## src/rtl/cache_mem_arb_pkg.sv

```systemverilog
// Shared types for the I/D cache line arbiter in front of the burst cache adapter.
// Latency: n/a (types and constants only).
// Backpressure: n/a.
//
// Contents: FSM state enum, requester enum, operation enum, line offset width.
package cache_mem_arb_pkg;

  // Byte-offset bits inside a 32-byte (256-bit) line; forced to zero on mem_addr.
  localparam int LINE_OFFSET_W = 5;

  typedef enum logic [1:0] {
    IDLE = 2'd0,
    BUSY = 2'd1,
    DONE = 2'd2
  } state_e;

  typedef enum logic {
    ICACHE = 1'b0,
    DCACHE = 1'b1
  } req_e;

  typedef enum logic {
    OP_READ  = 1'b0,
    OP_WRITE = 1'b1
  } op_e;

endpackage

```

## src/rtl/cache_mem_arbiter_arb_pick2.sv

```systemverilog
// Combinational 2-way picker between I-cache and D-cache line requests.
// Latency: 0 cycles (pure combinational).
// Backpressure: none; the caller decides when the pick is consumed.
//
// Build option: ARB_RR_EN selects round-robin on a tie (the port not in
// last_grant_i wins); otherwise D-cache has fixed priority over I-cache.
// Ports: i_req_i / d_req_i  request flags
//        last_grant_i       previous winner (round-robin build only)
//        vld_o / grant_o    any request present / chosen requester
module arb_pick2
  import cache_mem_arb_pkg::*;
(
  input  logic i_req_i,
  input  logic d_req_i,
`ifdef ARB_RR_EN
  input  req_e last_grant_i,
`endif
  output logic vld_o,
  output req_e grant_o
);

  always_comb begin
    vld_o   = i_req_i | d_req_i;
    grant_o = DCACHE;
`ifdef ARB_RR_EN
    if (i_req_i && d_req_i) begin
      grant_o = (last_grant_i == DCACHE) ? ICACHE : DCACHE;
    end else if (i_req_i) begin
      grant_o = ICACHE;
    end
`else
    if (i_req_i && !d_req_i) begin
      grant_o = ICACHE;
    end
`endif
  end

endmodule

```

## src/rtl/cache_mem_arbiter.sv

```systemverilog
// Arbitrates I-cache and D-cache line ports onto the single burst-adapter line port.
// Latency: request sampled cycle N -> mem_* high N+1; adapter done cycle M -> resp/rdata M+1.
// Backpressure: requesters hold their request until resp; one transaction in flight at a time.
//
// Build option: ARB_RR_EN enables round-robin tie-breaking (adds last_grant register);
// default is fixed D-cache-over-I-cache priority.
// Ports: clk / rst (async, active-low)
//        i_read, i_addr -> i_rdata, i_resp                 I-cache line reads
//        d_read, d_write, d_addr, d_wdata -> d_rdata, d_resp D-cache fills / write-backs
//        mem_read, mem_write, mem_addr, mem_wdata          to burst adapter
//        mem_rdata, mem_rresp, mem_wresp                   from burst adapter
module cache_mem_arbiter
  import cache_mem_arb_pkg::*;
#(
  parameter int unsigned ADDR_W = 32,
  parameter int unsigned LINE_W = 256
) (
  input  logic              clk,
  input  logic              rst,
  input  logic              i_read,
  input  logic [ADDR_W-1:0] i_addr,
  output logic [LINE_W-1:0] i_rdata,
  output logic              i_resp,
  input  logic              d_read,
  input  logic              d_write,
  input  logic [ADDR_W-1:0] d_addr,
  input  logic [LINE_W-1:0] d_wdata,
  output logic [LINE_W-1:0] d_rdata,
  output logic              d_resp,
  output logic              mem_read,
  output logic              mem_write,
  output logic [ADDR_W-1:0] mem_addr,
  output logic [LINE_W-1:0] mem_wdata,
  input  logic [LINE_W-1:0] mem_rdata,
  input  logic              mem_rresp,
  input  logic              mem_wresp
);

  state_e            state_q;
  req_e              owner_q;
  op_e               op_q;
  logic [ADDR_W-1:0] mem_addr_q;
  logic [LINE_W-1:0] mem_wdata_q;
  logic              mem_read_q;
  logic              mem_write_q;
  logic [LINE_W-1:0] i_rdata_q;
  logic [LINE_W-1:0] d_rdata_q;
  logic              i_resp_q;
  logic              d_resp_q;
`ifdef ARB_RR_EN
  req_e              last_grant_q;
`endif

  logic              pick_vld;
  req_e              pick_grant;
  op_e               op_d;
  logic [ADDR_W-1:0] addr_d;
  logic              txn_done;

  arb_pick2 u_pick (
    .i_req_i      (i_read),
    .d_req_i      (d_read | d_write),
`ifdef ARB_RR_EN
    .last_grant_i (last_grant_q),
`endif
    .vld_o        (pick_vld),
    .grant_o      (pick_grant)
  );

  // Winner's operation and line-aligned address. With both D strobes high the
  // write-back wins; the read stays pending for a later grant.
  always_comb begin
    op_d   = OP_READ;
    addr_d = {i_addr[ADDR_W-1:LINE_OFFSET_W], {LINE_OFFSET_W{1'b0}}};
    if (pick_grant == DCACHE) begin
      op_d   = d_write ? OP_WRITE : OP_READ;
      addr_d = {d_addr[ADDR_W-1:LINE_OFFSET_W], {LINE_OFFSET_W{1'b0}}};
    end
  end

  // Only the done pulse matching the in-flight operation ends it.
  assign txn_done = (op_q == OP_READ) ? mem_rresp : mem_wresp;

  always_ff @(posedge clk or negedge rst) begin
    if (!rst) begin
      state_q      <= IDLE;
      owner_q      <= ICACHE;
      op_q         <= OP_READ;
      mem_addr_q   <= '0;
      mem_wdata_q  <= '0;
      mem_read_q   <= 1'b0;
      mem_write_q  <= 1'b0;
      i_rdata_q    <= '0;
      d_rdata_q    <= '0;
      i_resp_q     <= 1'b0;
      d_resp_q     <= 1'b0;
`ifdef ARB_RR_EN
      last_grant_q <= ICACHE;
`endif
    end else begin
      case (state_q)
        IDLE: begin
          if (pick_vld) begin
            owner_q      <= pick_grant;
            op_q         <= op_d;
            mem_addr_q   <= addr_d;
            mem_wdata_q  <= (op_d == OP_WRITE) ? d_wdata : '0;
            mem_read_q   <= (op_d == OP_READ);
            mem_write_q  <= (op_d == OP_WRITE);
`ifdef ARB_RR_EN
            last_grant_q <= pick_grant;
`endif
            state_q      <= BUSY;
          end
        end
        BUSY: begin
          if (txn_done) begin
            if (op_q == OP_READ) begin
              if (owner_q == ICACHE) i_rdata_q <= mem_rdata;
              else                   d_rdata_q <= mem_rdata;
            end
            i_resp_q    <= (owner_q == ICACHE);
            d_resp_q    <= (owner_q == DCACHE);
            // Dropping the strobes here guarantees the adapter one low cycle.
            mem_read_q  <= 1'b0;
            mem_write_q <= 1'b0;
            mem_addr_q  <= '0;
            mem_wdata_q <= '0;
            state_q     <= DONE;
          end
        end
        DONE: begin
          // Requests are not sampled here, so a request still held through
          // its own resp cycle cannot launch a duplicate transaction.
          i_resp_q <= 1'b0;
          d_resp_q <= 1'b0;
          state_q  <= IDLE;
        end
        default: state_q <= IDLE;
      endcase
    end
  end

  assign mem_read  = mem_read_q;
  assign mem_write = mem_write_q;
  assign mem_addr  = mem_addr_q;
  assign mem_wdata = mem_wdata_q;
  assign i_rdata   = i_rdata_q;
  assign d_rdata   = d_rdata_q;
  assign i_resp    = i_resp_q;
  assign d_resp    = d_resp_q;

  // Caches must never raise both D strobes together.
  a_d_rw_excl: assert property (@(posedge clk) disable iff (!rst)
    !(d_read && d_write));

  // The owner must keep its request up for the whole transaction.
  a_i_hold: assert property (@(posedge clk) disable iff (!rst)
    (state_q == BUSY && owner_q == ICACHE) |-> i_read);
  a_d_hold: assert property (@(posedge clk) disable iff (!rst)
    (state_q == BUSY && owner_q == DCACHE) |-> ((op_q == OP_WRITE) ? d_write : d_read));

endmodule

```

## config.mk

```make
export PLATFORM = ihp-sg13g2
export DESIGN_NAME = cache_mem_arbiter
export DESIGN_NICKNAME = d
export VERILOG_FILES = /design/src/rtl/cache_mem_arb_pkg.sv /design/src/rtl/cache_mem_arbiter_arb_pick2.sv /design/src/rtl/cache_mem_arbiter.sv
export SDC_FILE = /design/constraint.sdc
export NUM_CORES = 1
export LEC_CHECK = 0
export ABC_AREA = 1
export BUFFER_PORTS_ARGS = -buffer_cell sg13g2_buf_4
export CELL_PAD_IN_SITES_DETAIL_PLACEMENT = 2
export CELL_PAD_IN_SITES_GLOBAL_PLACEMENT = 2
export CORE_MARGIN = 20
export CORE_UTILIZATION = 35
export CTS_CLUSTER_SIZE = 8
export DETAILED_ROUTE_END_ITERATION = 6
export MAX_ROUTING_LAYER = Metal4
export PLACE_DENSITY_LB_ADDON = 0.1
export SLEW_MARGIN = 20
export SYNTH_ARGS = -nofsm -noshare
export SYNTH_HDL_FRONTEND = slang
export SYNTH_SLANG_ARGS = --single-unit
```

## constraint.sdc

```tcl
create_clock -name clk -period 2 [get_ports clk]
set_clock_uncertainty 0.05 [all_clocks]
set_input_delay 0.2 -clock clk [delete_from_list [all_inputs] [get_ports clk]]
set_output_delay 0.2 -clock clk [all_outputs]
set_load 0.01 [all_outputs]
```

**After elaboration in Yosys (flattened, before gate mapping)**

Index checks and enable logic that the tools add are counted.

- Register bits: 808
- Bits in latches: 0
- RAM bits: 0
- ROM bits: 0
- Input port bits: 583
- Output and inout bits: 804
- Logic and storage cells: 55
- Memories: 0

- $add $sub $neg: 0
- Multiply operators: 0
- Divide/modulo/power cells: 0
- Magnitude comparators: 0
- Equality and inequality tests: 4
- Shift-type cells: 0
- Multiplexer cells: 24
- Bitwise operators: 5
- Reduce and logical (&&, ||, !) cells: 11

Operators with widths:

| operator | number |
|---|---|
| $mux 256 | 3 |
| $pmux 256 s2 | 1 |
| $mux 32 | 3 |
| $pmux 32 s2 | 1 |
| $mux 1 | 9 |
| $pmux 1 s2 | 4 |
| $reduce_and 4->1 | 2 |
| $reduce_and 2->1 | 3 |
| $mux 2 | 2 |
| $ne 2x2->1 const B | 2 |
| $pmux 2 s2 | 1 |
| $reduce_bool 2->1 | 2 |
| $not 1->1 | 3 |
| $reduce_and 3->1 | 1 |
| $eq 2x1->1 const B | 1 |
| $eq 2x2->1 const B | 1 |
| $logic_not 2->1 | 1 |
| $or 1x1->1 | 2 |
| $logic_and 1x1->1 | 1 |
| $logic_not 1->1 | 1 |

**Depth between registers and ports, before layout**

Gate-level depths: netlist (run 1).

- Depth after elaboration: 7
- Gate-level depth with buffers: 11
- Depth with buffers taken out: 6

**By module**

A second synthesis (run 1) with hierarchy kept.

- Cell total of the unflattened synthesis: 3,880
- Area, all modules: 66,991.3 µm²

Modules (own cells, without submodules):

| module | times used | cells an instance | area each (µm²) | seq. area each (µm²) |
|---|---|---|---|---|
| cache_mem_arbiter | 1 | 3,876 | 66,951.4 | 39,338.0 |
| arb_pick2 | 1 | 4 | 39.9 | 0.0 |

**Worst setup path before layout (run 1)**

No wires, ideal clock.

- Kind: in2reg
- Start: input d_write
- End: register mem_wdata_q[248], in the netlist mem_wdata[248]
- Library setup time: 0.120 ns
- Arrival time: 0.871 ns
- Data required time: 1.830 ns
- Slack: 0.959 ns
- Stages: 10
- Buffers on the path: 5
- Path through: buf_8 nor2_2 nand2_1 buf_4 nand2_2 buf_8 buf_16 buf_16 nand3_1 nand2_1

- Cells in the longest elaborated chain, start to end: 7
- Elaborated cells between the ends (all ways): 11
- Those cells by class: eq/ne (1); mux (5); bitwise (2); reduce/logical (3)

RTL lines:

| what | line | source |
|---|---|---|
| start, declared | cache_mem_arbiter.sv:25 | `input logic d_write,` |
| $or 1x1->1 | cache_mem_arbiter.sv:62 | `.d_req_i (d_read \| d_write),` |
| $logic_not 1->1 | cache_mem_arbiter_arb_pick2.sv:32 | `if (i_req_i && !d_req_i) begin` |
| $logic_and 1x1->1 | cache_mem_arbiter_arb_pick2.sv:32 |  |
| $mux 1 | cache_mem_arbiter.sv:75 | `if (pick_grant == DCACHE) begin` |
| $mux 256 | cache_mem_arbiter.sv:107 | `mem_wdata_q <= (op_d == OP_WRITE) ? d_wdata : '0;` |
| $mux 256 | cache_mem_arbiter.sv:103 | `if (pick_vld) begin` |
| $pmux 256 s2 | cache_mem_arbiter.sv:101 | `case (state_q)` |
| end signal, assigned | cache_mem_arbiter.sv:107 |  |
| end, declared | cache_mem_arbiter.sv:43 | `logic [LINE_W-1:0] mem_wdata_q;` |

Parallel ways exist; a longest one is shown, timed or not. The select of a mux whose other input is x is not followed.
A chain may end at the register's enable or synchronous reset.

**Final worst setup path (run 1)**

- Start: register op_q
- End: register mem_wdata_q[60], in the netlist mem_wdata[60]

- Cells in the longest elaborated chain, start to end: 3

RTL lines:

| what | line | source |
|---|---|---|
| start, declared | cache_mem_arbiter.sv:41 | `op_e op_q;` |
| start signal, assigned | cache_mem_arbiter.sv:105 | `op_q <= op_d;` |
| $mux 1 | cache_mem_arbiter.sv:82 | `assign txn_done = (op_q == OP_READ) ? mem_rresp : mem_wresp;` |
| $ne 2x2->1 (no line) | n/a |  |
| $reduce_and 3->1 (no line) | n/a |  |

No other way between the ends.

==> results of run 1 <==
metrics by stage:
stage / instances / instance area [µm²] / setup WS (ns) / power, W / hold slack [ns]
3_5_place_dp: 5389 / 85600 / 0.325 / 0.0590 / 0.231
5_1_grt: 6048 / 100000 / 0.187 / 0.0783 / 0.0163
3_3_place_gp: 5389 / 85600 / 0.369 / 0.0584 / 0.228
6_report: 6048 / 100000 / 0.263 / 0.0755 / 0.0898
2_1_floorplan: 3652 / 64900 / 0.959 / 0.0441 / 0.237
4_1_cts: 6047 / 100000 / 0.349 / 0.0744 / 0.0103
worst max path at each step:
stage          cells past startpoint             end  slack [ns]
6_report                          11   mem_wdata[60]        0.26
5_1_grt                            8    i_rdata[150]        0.19
4_1_cts                            7   mem_wdata[87]        0.35
3_5_place_dp                       8   mem_wdata[63]        0.33
3_3_place_gp                       8   mem_wdata[63]        0.37
2_1_floorplan                     10  mem_wdata[248]        0.96
worst reg2reg max path, stage delays in order, from the launching register on:
cell and delay [ns]:
sg13g2_dfrbpq_1 0.21, sg13g2_inv_2 0.05, sg13g2_nand2_2 0.03, sg13g2_nand2_1 0.10, sg13g2_buf_8 0.13, sg13g2_nand2_1 0.07
sg13g2_buf_8 0.11, sg13g2_buf_8 0.09, sg13g2_buf_1 0.21, sg13g2_buf_1 0.24, sg13g2_nand3_1 0.21, sg13g2_nand2_1 0.11
cell type report:
| class | count | area (µm²) |
|---|---|---|
| sequential | 803 | 39300 |
| tie | 5 | 36.3 |
| fill | 10748 | 83600 |
| timing repair buffer | 2606 | 34200 |
| inverter | 263 | 1440 |
| clock buffer | 130 | 5900 |
| multi-input combinational | 2240 | 19200 |
| antenna | 1 | 5.44 |
layer usage:
layer | routed length (µm) | part of all wire | GRT usage
Metal2 | 148000 | 0.52 | 0.401
Metal3 | 124000 | 0.43 | 0.249
Metal4 | 13600 | 0.048 | 0.0125
Metal5 | 0 | 0 | -
kinds of logic after synthesis:
family | synth area share
AO/OA/AOI/OAI | 0.0365
other | 0.000112
buffers and inverters | 0.0974
flip-flops | 0.607
AND/OR/NAND/NOR | 0.259
cell usage after synthesis:
cell type	number	share of area
sg13g2_buf_4	54	0.012
sg13g2_dfrbpq_1	803	0.61
sg13g2_nor2_2	1	0.00017
sg13g2_a21oi_1	2	0.00028
sg13g2_nand2b_1	3	0.00042
sg13g2_nand4_1	512	0.086
sg13g2_nand2_1	1141	0.13
sg13g2_nor2_1	5	0.00056
sg13g2_inv_2	4	0.00045
sg13g2_o21ai_1	259	0.036
sg13g2_tielo	1	0.00011
sg13g2_inv_1	259	0.022
sg13g2_nand2_2	3	0.00050
sg13g2_buf_8	79	0.029
sg13g2_buf_16	12	0.0084
sg13g2_buf_1	52	0.0058
sg13g2_buf_2	144	0.020
sg13g2_nand3_1	314	0.044
power by group:
| group | switching, W | internal (W) |
|---|---|---|
| logic | 0.0145 | 0.0113 |
| registers | 0.00318 | 0.0319 |
| clock network | 0.00525 | 0.00943 |
repair_timing:
action / in CTS / in global routing
endpoints found under the hold margin: 776 / 0
hold buffers: 528 / 0
setup buffers: 0 / 0
sequential cells by signal, summed over array words and instances, names as in the netlist:
name / flops
i_resp: 1
d_resp: 1
d_rdata: 256
mem_addr: 27
mem_write: 1
owner_q: 1
op_q: 1
i_rdata: 256
mem_read: 1
state_q: 2
mem_wdata: 256
==> results, run 1 <==
- Port buffering added 1371 buffers.
- The vertical die dimension is 470 µm.
- The floorplan step defined a die boundary enclosing 221000 µm².
- The length in cells of the worst reg-to-reg path is 11.
- The endpoint of the worst-slack reg-to-reg timing path is mem_wdata[60].
- The run finished, with violations left.
- The number of clock sinks seen by CTS is 803.
- The overall routed net length is 285 mm.
- The total congestion overflow is 0.
- The total count of hold-check failures in the final report came to 0.
- The dominant delay contributor by cell family on the critical path is buffers and inverters.
- The floorplan has 113 rows.
- The final number of max-transition violations is 0.
- The remaining antenna violation count after routing is 0.
- The type of the setup path with the least slack is register to register.
- The startpoint type of the worst setup path is a register.
- Walking the worst path, the cells encountered are inv_2, nand2_2, nand2_1, buf_8, nand2_1, buf_8, buf_8, buf_1, buf_1, nand3_1, nand2_1.
- The maximum number of pins on one net before global-route repair is 17.
- The placed wire-length estimate is 215 mm.
- Along the worst hold path, the cell count comes to 4.
- The average instance area after synthesis is 17.8 µm².
- The initial antenna violation count is 1.
- The minimum clock period is 1.74 ns.
- The checks that failed: fanout limit.
- The most common cell after layout, fill and taps aside is sg13g2_buf_4.
- The post-CTS clock slew at the launch and capture registers of the worst setup and hold paths is 0.03 ns.
- Among all stages on the critical path, the largest delay is contributed by sg13g2_buf_1.
- The share of final-layout standard cells stronger than drive strength 1 is 0.262.
- Of all nets on the critical path, the largest fanout is 8.
- The source of the worst register-to-register timing path is op_q.
- For this run, design rule violations remaining after detail routing come to 0.
- The number of max-fanout violations in the final report is 1.
- The count of instances resized after the clock tree is built is 0.
- The number of standard cells after synthesis is 3648.
- Dividing the detail-routed via count by the number of cells gives 6.38.
- The number of synthesized register bits is 803.
- The number of tap cells added at floorplan is 0.
- For this run, the number of Yosys warnings is 1.
- The core region is 184000 µm².
- At the pin with the least slew margin, the transition time is 0.422 ns.
- The clock tree synthesis step divided the H-tree into 4 levels.
- The final RePlAce weighted congestion is 0.807.
- The area growth from synthesis to layout is 54.4%.
- Headroom to the max-slew limit came out at 0.832.
- The number of CTS-inserted buffers is 118.
- The accumulated negative setup slack is 0 ns.
- Max-cap violations in this run came to 0.
- The startpoint identified for the worst hold timing path is mem_rresp.
- At the end of the flow, the number of nets in the layout was 6620.
- The overall via count from detail_route is 38556.
- The global router's overall resource usage is 0.223.
- At the worst endpoint, the required time is 2.18 ns.
- Across all register-to-register paths, the minimum setup slack is 0.26 ns.
- In the layout the commonest cells are 1382 x sg13g2_buf_4, 1141 x sg13g2_nand2_1, 803 x sg13g2_dfrbpq_1, 633 x sg13g2_buf_1, 528 x sg13g2_dlygate4sd3_1.
- Tracing the worst setup path back leads to its startpoint at op_q.
- For this design the ratio of total power to cell area is 755 nW/µm².
- For this block, the initial DRC count from the detailed router was 2903.
- The cell area that synthesis handed to floorplanning was 64800 µm².
- IR analysis of the VDD net gives a maximum drop of 25.8 mV.
- The leakage power summed over all cells is 6100 nW.
- The arrival time of the worst setup path is 1.92 ns.
- Static timing analysis puts the maximum clock frequency at 576 MHz.
- The first global-routing pass estimated 393 mm of wire.
- The netlist uses 18 different library cells.
- The number of detailed-routing iterations run before antenna repair is 5.
- The tree is rooted in a sg13g2_buf_16.
- The worst-skew pair later-pin latency is 0.36 ns.
- The share of the core filled with cells in the final layout is 0.545.
- Of the synthesized area, sequential elements account for 0.607.
- Dividing the final minimum period by the clock period gives 0.869.
- After detailed routing, the average wire length per cell comes to 47.2 µm.
- The worst hold endpoint is state_q[0].
- The clock tree buffer depth is 3.
- The type of element capturing the critical path is a register.
- Setup violations remaining at the end of the flow were counted as 0.
- Setup repair after global routing left no endpoint under its margin.
- Pin placement for this block handled 1387 I/O pins.
- The worst min-delay path class is input port to register.
- The largest single stage delay on the critical path is 0.24 ns.
- The number of buffers and inverters on the critical path is 6.
- The x dimension of the die is 470 µm.
- The number of global-route vias before repair is 40624.
- The initial standard-cell utilization of the core is 0.353.
- The clock tree from TritonCTS is done.
(Power assumes the default switching activity.)
==> inputs of run 2 (changes only) <==
--- a/config.mk
+++ b/config.mk
@@ -6,13 +6,13 @@
 export NUM_CORES = 1
 export LEC_CHECK = 0
 export ABC_AREA = 1
-export BUFFER_PORTS_ARGS = -buffer_cell sg13g2_buf_4
 export CELL_PAD_IN_SITES_DETAIL_PLACEMENT = 2
 export CELL_PAD_IN_SITES_GLOBAL_PLACEMENT = 2
-export CORE_MARGIN = 20
-export CORE_UTILIZATION = 35
+export CORE_AREA = 20 20 451 454
 export CTS_CLUSTER_SIZE = 8
 export DETAILED_ROUTE_END_ITERATION = 6
+export DIE_AREA = 0 0 471 474
+export DONT_BUFFER_PORTS = 1
 export MAX_ROUTING_LAYER = Metal4
 export PLACE_DENSITY_LB_ADDON = 0.1
 export SLEW_MARGIN = 20
==> run 2 against run 1 <==
Compared with the run above:
- the run ends with hold timing, fanout limit unresolved
- sequential share of layout area grew 9.2 points
- non-clock buffer count shrank 1357
- first-iteration DRC count shrank 31%
- critical endpoint is now mem_wdata[171]
- largest cell class unchanged
==> results, run 2 (same netlist as run 1, synthesis figures left out) <==
- Once the clock tree was built, the setup fixing pass inserted 0 buffers.
- The number of remaining DRC errors is 0.
- The min-delay analysis places its worst path in the category input port to async pin.
- The first global-routing pass estimated 335 mm of wire.
- The vertical die dimension is 474 µm.
- The overall via count from detail_route is 32597.
- The total congestion overflow is 0.
- The startpoint type of the worst setup path is a register.
- The startpoint identified for the worst register-to-register timing path is state_q[0].
- The worst setup path is captured at a register.
- The count of input and output buffers is 0.
- Setup repair after global routing left no endpoint under its margin.
- The clock drives 803 sinks.
- Power spread over the standard cell area amounts to 815 nW/µm².
- The switching share of power is 0.305.
- The count of instances resized after the clock tree is built is 0.
- Clock-pin slew was measured on the worst setup and hold paths at 0.03 ns.
- The leakage power summed over all cells is 7040 nW.
- The floorplan step defined a die boundary enclosing 223000 µm².
- The net count of the finished layout is 5263.
- The final reports fail on hold timing, fanout limit.
- The maximum number of pins on one net before global-route repair is 260.
- The tree is rooted in a sg13g2_buf_16.
- Along the worst path, the maximum fanout reaches 8.
- For this configuration, the core starts out at a cell density of 0.349.
- For this block, the initial DRC count from the detailed router was 2010.
- The reported net switching power is 0.0201 W.
- Of the total power, registers draw 0.600.
- Summed over all failing endpoints, the final setup total negative slack is 0 ns.
- The number of global-route vias before repair is 33889.
- The average wire per standard cell is 52.2 µm.
- The internal power of the cells totals 0.0459 W.
- The number of cells on the worst reg-to-reg path is 9.
- The slew at the pin closest to its max-slew limit is 0.522 ns.
- The worst hold margin is -0.0605 ns.
- Timing would allow up to 534 MHz.
- The endpoint of the worst-slack reg-to-reg timing path is mem_wdata[171].
- In the routed layout, each cell is associated on average with a via count of 6.95.
- The global router's overall resource usage is 0.189.
- The number of failing setup endpoints in the final timing report is 0.
- The tool flagged a number of max-cap violations equal to 0.
- The worst-case register-to-register setup slack is 0.13 ns.
- Detailed placement ended at an HPWL of 196 mm.
- Wires add up to 245 mm.
- The initial antenna violation count is 4.
- The arrival time of the worst setup path is 2.08 ns.
- The final RePlAce weighted congestion is 0.843.
- The final number of max-transition violations is 0.
- The floorplan step defined a core boundary enclosing 186000 µm².
- The number of clock buffers added by TritonCTS is 118.
- The clock tree from TritonCTS is done.
- The flow ran to the end, but the final reports show violations.
- VDD sags by at most 58.3 mV.
- The H-tree generated during clock tree synthesis spans 4 levels.
- Headroom to the max-slew limit came out at 0.792.
- The library cell used most frequently in the layout, excluding fill and tap cells, is sg13g2_nand2_1.
- The worst path in the final design needs a cycle of 1.87 ns, including I/O delays and setup.
- STA puts the critical path data required time at 2.21 ns.
- Compared with the post-synthesis result, the final layout area differs by 25.1%.
- The site row count is 114.
- Of the cells placed in the final design, the portion with a size suffix greater than 1 is 0.0409.
- OpenSTA, run right after detailed placement, puts the worst setup slack at 0.131 ns.
- The relative contribution of combinational cells to total power is 0.180.
- For this floorplan the total number of well-tap instances is 0.
- Dividing the final minimum period by the clock period gives 0.937.
- The I/O pin count is 1387.
- The remaining antenna violation count after routing is 0.
- Across all setup checks in the final design, the least slack found is 0.127 ns.
- Counting along the longest clock path gives a buffer depth of 3.
- The library cells used most frequently in the layout, excluding fill and tap cells, are 1141 x sg13g2_nand2_1, 803 x sg13g2_dfrbpq_1, 632 x sg13g2_dlygate4sd3_1, 563 x sg13g2_buf_1, 512 x sg13g2_nand4_1.
- The clock share of power is 0.219.
- The number of detailed-routing iterations run before antenna repair is 4.
- The die is 471 µm wide.
- The number of max-fanout violations in the final report is 2.
- The total count of hold-check failures in the final report was 28.
- For the worst-skew pair, the clock arrives at the later sink with an insertion delay of 0.37 ns.
- The worst setup path is of the register to register kind.
[run 2: metal layers]
metal   global-route usage  vias to the layer above  routed length, µm
Metal1                   -                    15011                  -
Metal4             0.00906                        0              10100
Metal2               0.330                    16714             124000
Metal5                   -                        -                  0
Metal3               0.219                      872             111000
[run 2: how the worst max path moves through the flow]
| stage | start | to | slack, ns | cells past startpoint |
|---|---|---|---|---|
| 3_5_place_dp | rst | mem_wdata[112] | 0.13 | 5 |
| 3_3_place_gp | rst | mem_wdata[140] | 0.22 | 5 |
| 5_1_grt | state_q[0] | mem_wdata[171] | 0.03 | 9 |
| 4_1_cts | state_q[0] | mem_wdata[100] | 0.20 | 9 |
| 6_report | state_q[0] | mem_wdata[171] | 0.13 | 9 |
| 2_1_floorplan | d_write | mem_wdata[248] | 0.96 | 10 |
[run 2: what timing repair did]
| item | CTS | global route |
|---|---|---|
| endpoints found under the setup margin | 0 | 0 |
| endpoints found under the hold margin | 884 | 18 |
| hold buffers | 629 | 3 |
[run 2: power by group through the flow]
stage | Sequential, W | Clock [W] | Combinational (W)
2_1_floorplan | 0.0355 | 0 | 0.00858
3_3_place_gp | 0.0398 | 0 | 0.00972
3_5_place_dp | 0.0399 | 0 | 0.0105
4_1_cts | 0.0398 | 0.0145 | 0.0116
5_1_grt | 0.0403 | 0.0151 | 0.0133
6_report | 0.0397 | 0.0145 | 0.0119
[run 2: final cells by class]
| cell class | count | area (µm²) |
|---|---|---|
| tie cells | 5 | 36.3 |
| flip-flops and latches | 803 | 39300 |
| repair buffers | 1249 | 15200 |
| clock buffers | 130 | 5900 |
| fillers | 11625 | 104000 |
| multi-input cells | 2240 | 19200 |
| diodes | 3 | 16.3 |
| inverters | 263 | 1440 |
[run 2: critical path, cell delays in order, from the launching register on]
cell and delay [ns]:
sg13g2_dfrbpq_1 0.20, sg13g2_nor2_1 0.10, sg13g2_buf_8 0.12, sg13g2_buf_8 0.09, sg13g2_buf_1 0.19, sg13g2_buf_1 0.18
sg13g2_buf_1 0.19, sg13g2_nand4_1 0.16, sg13g2_dlygate4sd3_1 0.43, sg13g2_nand2_1 0.04
[run 2: stage by stage]
stage / cells / hold slack (ns) / total power, W / utilization / instance area (µm²)
floorplan: 3652 / 0.237 / 0.0441 / - / 64900
global placement: 3928 / 0.259 / 0.0496 / 0.350 / 64900
detailed placement: 3928 / 0.266 / 0.0503 / 0.350 / 64900
CTS: 4687 / -0.152 / 0.0659 / 0.437 / 81000
global route: 4693 / 0.0195 / 0.0687 / 0.437 / 81100
finish: 4693 / -0.0605 / 0.0661 / 0.437 / 81100
==> inputs of run 3 (changes only) <==
--- a/config.mk
+++ b/config.mk
@@ -8,10 +8,10 @@
 export ABC_AREA = 1
 export CELL_PAD_IN_SITES_DETAIL_PLACEMENT = 2
 export CELL_PAD_IN_SITES_GLOBAL_PLACEMENT = 2
-export CORE_AREA = 20 20 451 454
+export CORE_AREA = 20 20 459 462
 export CTS_CLUSTER_SIZE = 8
 export DETAILED_ROUTE_END_ITERATION = 6
-export DIE_AREA = 0 0 471 474
+export DIE_AREA = 0 0 479 482
 export DONT_BUFFER_PORTS = 1
 export MAX_ROUTING_LAYER = Metal4
 export PLACE_DENSITY_LB_ADDON = 0.1
==> constraint.sdc (replaced) <==
create_clock -name clk -period 1.6 [get_ports clk]
set_clock_uncertainty 0.05 [all_clocks]
set_input_delay 0.16 -clock clk [delete_from_list [all_inputs] [get_ports clk]]
set_output_delay 0.16 -clock clk [all_outputs]
set_load 0.01 [all_outputs]
==> run 3 against run 2 <==
Compared with the run above:
- the flow still finishes with violations (hold timing, fanout limit)
- worst hold slack worse by 0.079 ns
- final cell count is 0.72% higher
- register-to-register slack worse by 0.07 ns
- critical endpoint is now mem_wdata[209]
- first-iteration DRC count is 5.5% higher
- wire length is 2.9% higher
- die area is 3.4% higher
- sequential power is 25% higher
==> results, run 3 (same netlist as run 1, synthesis figures left out) <==
- After floorplanning, the core was sized to cover 192000 µm².
- The post-placement cell count is 3956.
- At the worst endpoint, the required time is 1.80 ns.
- In this run the tool buffered the top-level ports with 0 buffer cells.
- STA classifies the critical path startpoint as a register.
- The worst hold margin is -0.139 ns.
- Setup repair after global routing could not meet its margin everywhere.
- The minimum clock period is 1.55 ns.
- Setup slack on the critical path of the routed design comes to 0.0532 ns.
- The endpoint of the worst-slack reg-to-reg timing path is mem_wdata[209].
- The footprint of the flip-flops and latches is 39300 µm².
- The flow ran to the end, but the final reports show violations.
- The number of global-route vias before repair is 33847.
- TritonCTS built the clock tree.
- The maximum fanout count along the critical path is 7.
- The final RePlAce weighted congestion is 0.818.
- The placed wire-length estimate is 200 mm.
- The average wire per standard cell is 53.3 µm.
- The critical path is of the register to register type.
- The first global-routing pass estimated 341 mm of wire.
- The switching share of power is 0.305.
- The worst-case register-to-register setup slack is 0.05 ns.
- The total count of hold-check failures in the final report was 151.
- The total number of H-tree levels is 4.
- The vias per cell is 6.93.
- In the final layout, the multi-input gates occupy 19200 µm².
- Of the total power, combinational logic draws 0.189.
- For this block, the initial DRC count from the detailed router was 2121.
- The layout has 12078 filler cells.
- The share of the core filled with cells in the final layout is 0.426.
- Leaving out fill and tap cells, the most frequent cells in the layout are 1138 x sg13g2_nand2_1, 803 x sg13g2_dfrbpq_1, 614 x sg13g2_dlygate4sd3_1, 512 x sg13g2_nand4_1, 511 x sg13g2_buf_1.
- The total congestion overflow is 0.
- The overall routed net length is 252 mm.
- The area of the die is 231000 µm².
- Prior to clock tree synthesis, the placed netlist has a worst setup slack of -0.701 ns.
- IR analysis of the VDD net gives a maximum drop of 65.7 mV.
- After detailed placement, the total cell area comes to 65700 µm².
- The number of max-fanout violations in the final report was 1.
- Summed over all cells, the static leakage comes to 7450 nW.
- The worst register-to-register path begins at state_q[1].
- Of the total power, the clock network draws 0.217.
- The count of nets left with antenna violations once routing finished came out at 0.
- The area growth from synthesis to layout is 26.3%.
- For this design, the CTS-stage hold fixing added 615 buffers.
- The maximum clock rate is 646 MHz.
- The checks that failed: hold timing, fanout limit.
- At the end of the flow, the number of nets in the layout was 5297.
- Entering global routing, the biggest net connects 194 pins.
- The number of detailed-routing iterations run before antenna repair is 4.
- The share of total power dissipated in sequential elements is 0.594.
- The reported net switching power is 0.0256 W.
- The die is 482 µm tall.
- For the pin with the worst max-slew slack, the measured transition is 0.338 ns.
- The post-CTS clock slew at the launch and capture registers of the worst setup and hold paths is 0.03 ns.
- Tracing the worst setup path back leads to its startpoint at state_q[1].
- The x dimension of the die is 479 µm.
- The library cell used as clock root buffer is sg13g2_buf_16.
- The total power density per cell area is 1020 nW/µm².
- The initial antenna violation count came to 3.
- The flow inserted 0 tap cells.
- The worst slew slack as a fraction of its limit is 0.865.
- Dividing the final minimum period by the clock period gives 0.967.
- Of the cells placed in the final design, the portion with a size suffix greater than 1 is 0.0635.
- The final total power is 0.0836 W.
- The tightest min-delay check is of the input port to async pin type.
- The I/O pin count is 1387.
- Leaving out fill and tap cells, the most frequent cell in the layout is sg13g2_nand2_1.
- The overall via count from detail_route is 32745.
- For this run, design rule violations remaining after detail routing come to 0.
- The final number of max-transition violations is 0.
- For this run, the number of standard cells in the final layout without fillers is 4727.
- The arrival time of the worst setup path is 1.74 ns.
- In the global route stage, overall resource usage came out at 0.187.
- The finished layout cell area is 81900 µm².
- The initial utilization of the core area, before any placement, comes to 0.337.
- The worst setup path endpoint is mem_wdata[209].
- The clock net in this run drives a total of 803 sinks.
- The internal portion of the total power is 0.0581 W.
- The floorplan has 116 rows.
- The worst-skew pair later-pin latency is 0.37 ns.
- The number of failing setup endpoints in the final timing report is 0.
- The type of element capturing the critical path is a register.
- The clock tree buffer depth is 3.
- Buffers inserted during clock tree synthesis total 118.
- Across the run, the number of max-cap violations was 0.
- The length in cells of the worst reg-to-reg path is 7.
==> run 3: changes by cell type in the layout (fill, tap and decap cells not counted), moves of 15 or more <==
cell and delta:
sg13g2_buf_1 -52, sg13g2_buf_8 +27, sg13g2_buf_2 +60, sg13g2_dlygate4sd3_1 -18, sg13g2_buf_4 +15
==> run 3: layer usage <==
layer / track usage / share of wire / routed length [µm]
Metal4: 0.00622 / 0.038 / 9600
Metal3: 0.216 / 0.45 / 114000
Metal2: 0.330 / 0.51 / 129000
Metal5: - / 0 / 0
==> run 3: power by group through the flow <==
stage	Combinational [W]	Sequential, W	Clock (W)
after global routing	0.0176	0.0504	0.0189
final	0.0158	0.0497	0.0182
after floorplan	0.0107	0.0444	0
after CTS	0.0154	0.0498	0.0182
after detailed placement	0.0140	0.0499	0
after global placement	0.0131	0.0499	0
==> run 3: area by class of cell <==
cell class	instances	area share
Tie cell	5	0.000443
Timing Repair Buffer	1283	0.195
Inverter	263	0.0176
Clock buffer	130	0.0720
Sequential cell	803	0.480
Multi-Input combinational cell	2240	0.234
Antenna cell	3	0.000199
==> run 3: what timing repair did <==
action	4_1_cts	5_1_grt
pin swaps	0	2
resized for setup	4	20
hold endpoints to repair	934	135
setup endpoints to repair	10	223
setup buffers	0	2
==> run 3: per-stage QoR <==
| step | hold slack [ns] | TNS [ns] |
|---|---|---|
| 2_1_floorplan | 0.207 | 0 |
| 3_5_place_dp | 0.226 | -63.30 |
| 6_report | -0.139 | 0 |
| 3_3_place_gp | 0.223 | -51.40 |
| 5_1_grt | -0.227 | -0.0671 |
| 4_1_cts | -0.200 | 0 |
==> run 3: critical path, stage by stage, from the launching register on <==
cell,delay [ns]
sg13g2_dfrbpq_1,0.19
sg13g2_nor2_2,0.08
sg13g2_buf_8,0.09
sg13g2_buf_1,0.13
sg13g2_buf_1,0.19
sg13g2_nand4_1,0.17
sg13g2_dlygate4sd3_1,0.46
sg13g2_nand2_1,0.06
==> run 3: worst min path at each step <==
stage / endpoint / cells after the start / start
after floorplan: d_rdata[0] / 0 / rst
after global placement: i_rdata[250] / 2 / mem_rdata[250]
after detailed placement: d_rdata[26] / 2 / mem_rdata[26]
after CTS: i_rdata[59] / 0 / rst
after global routing: i_rdata[59] / 0 / rst
final: i_rdata[63] / 0 / rst
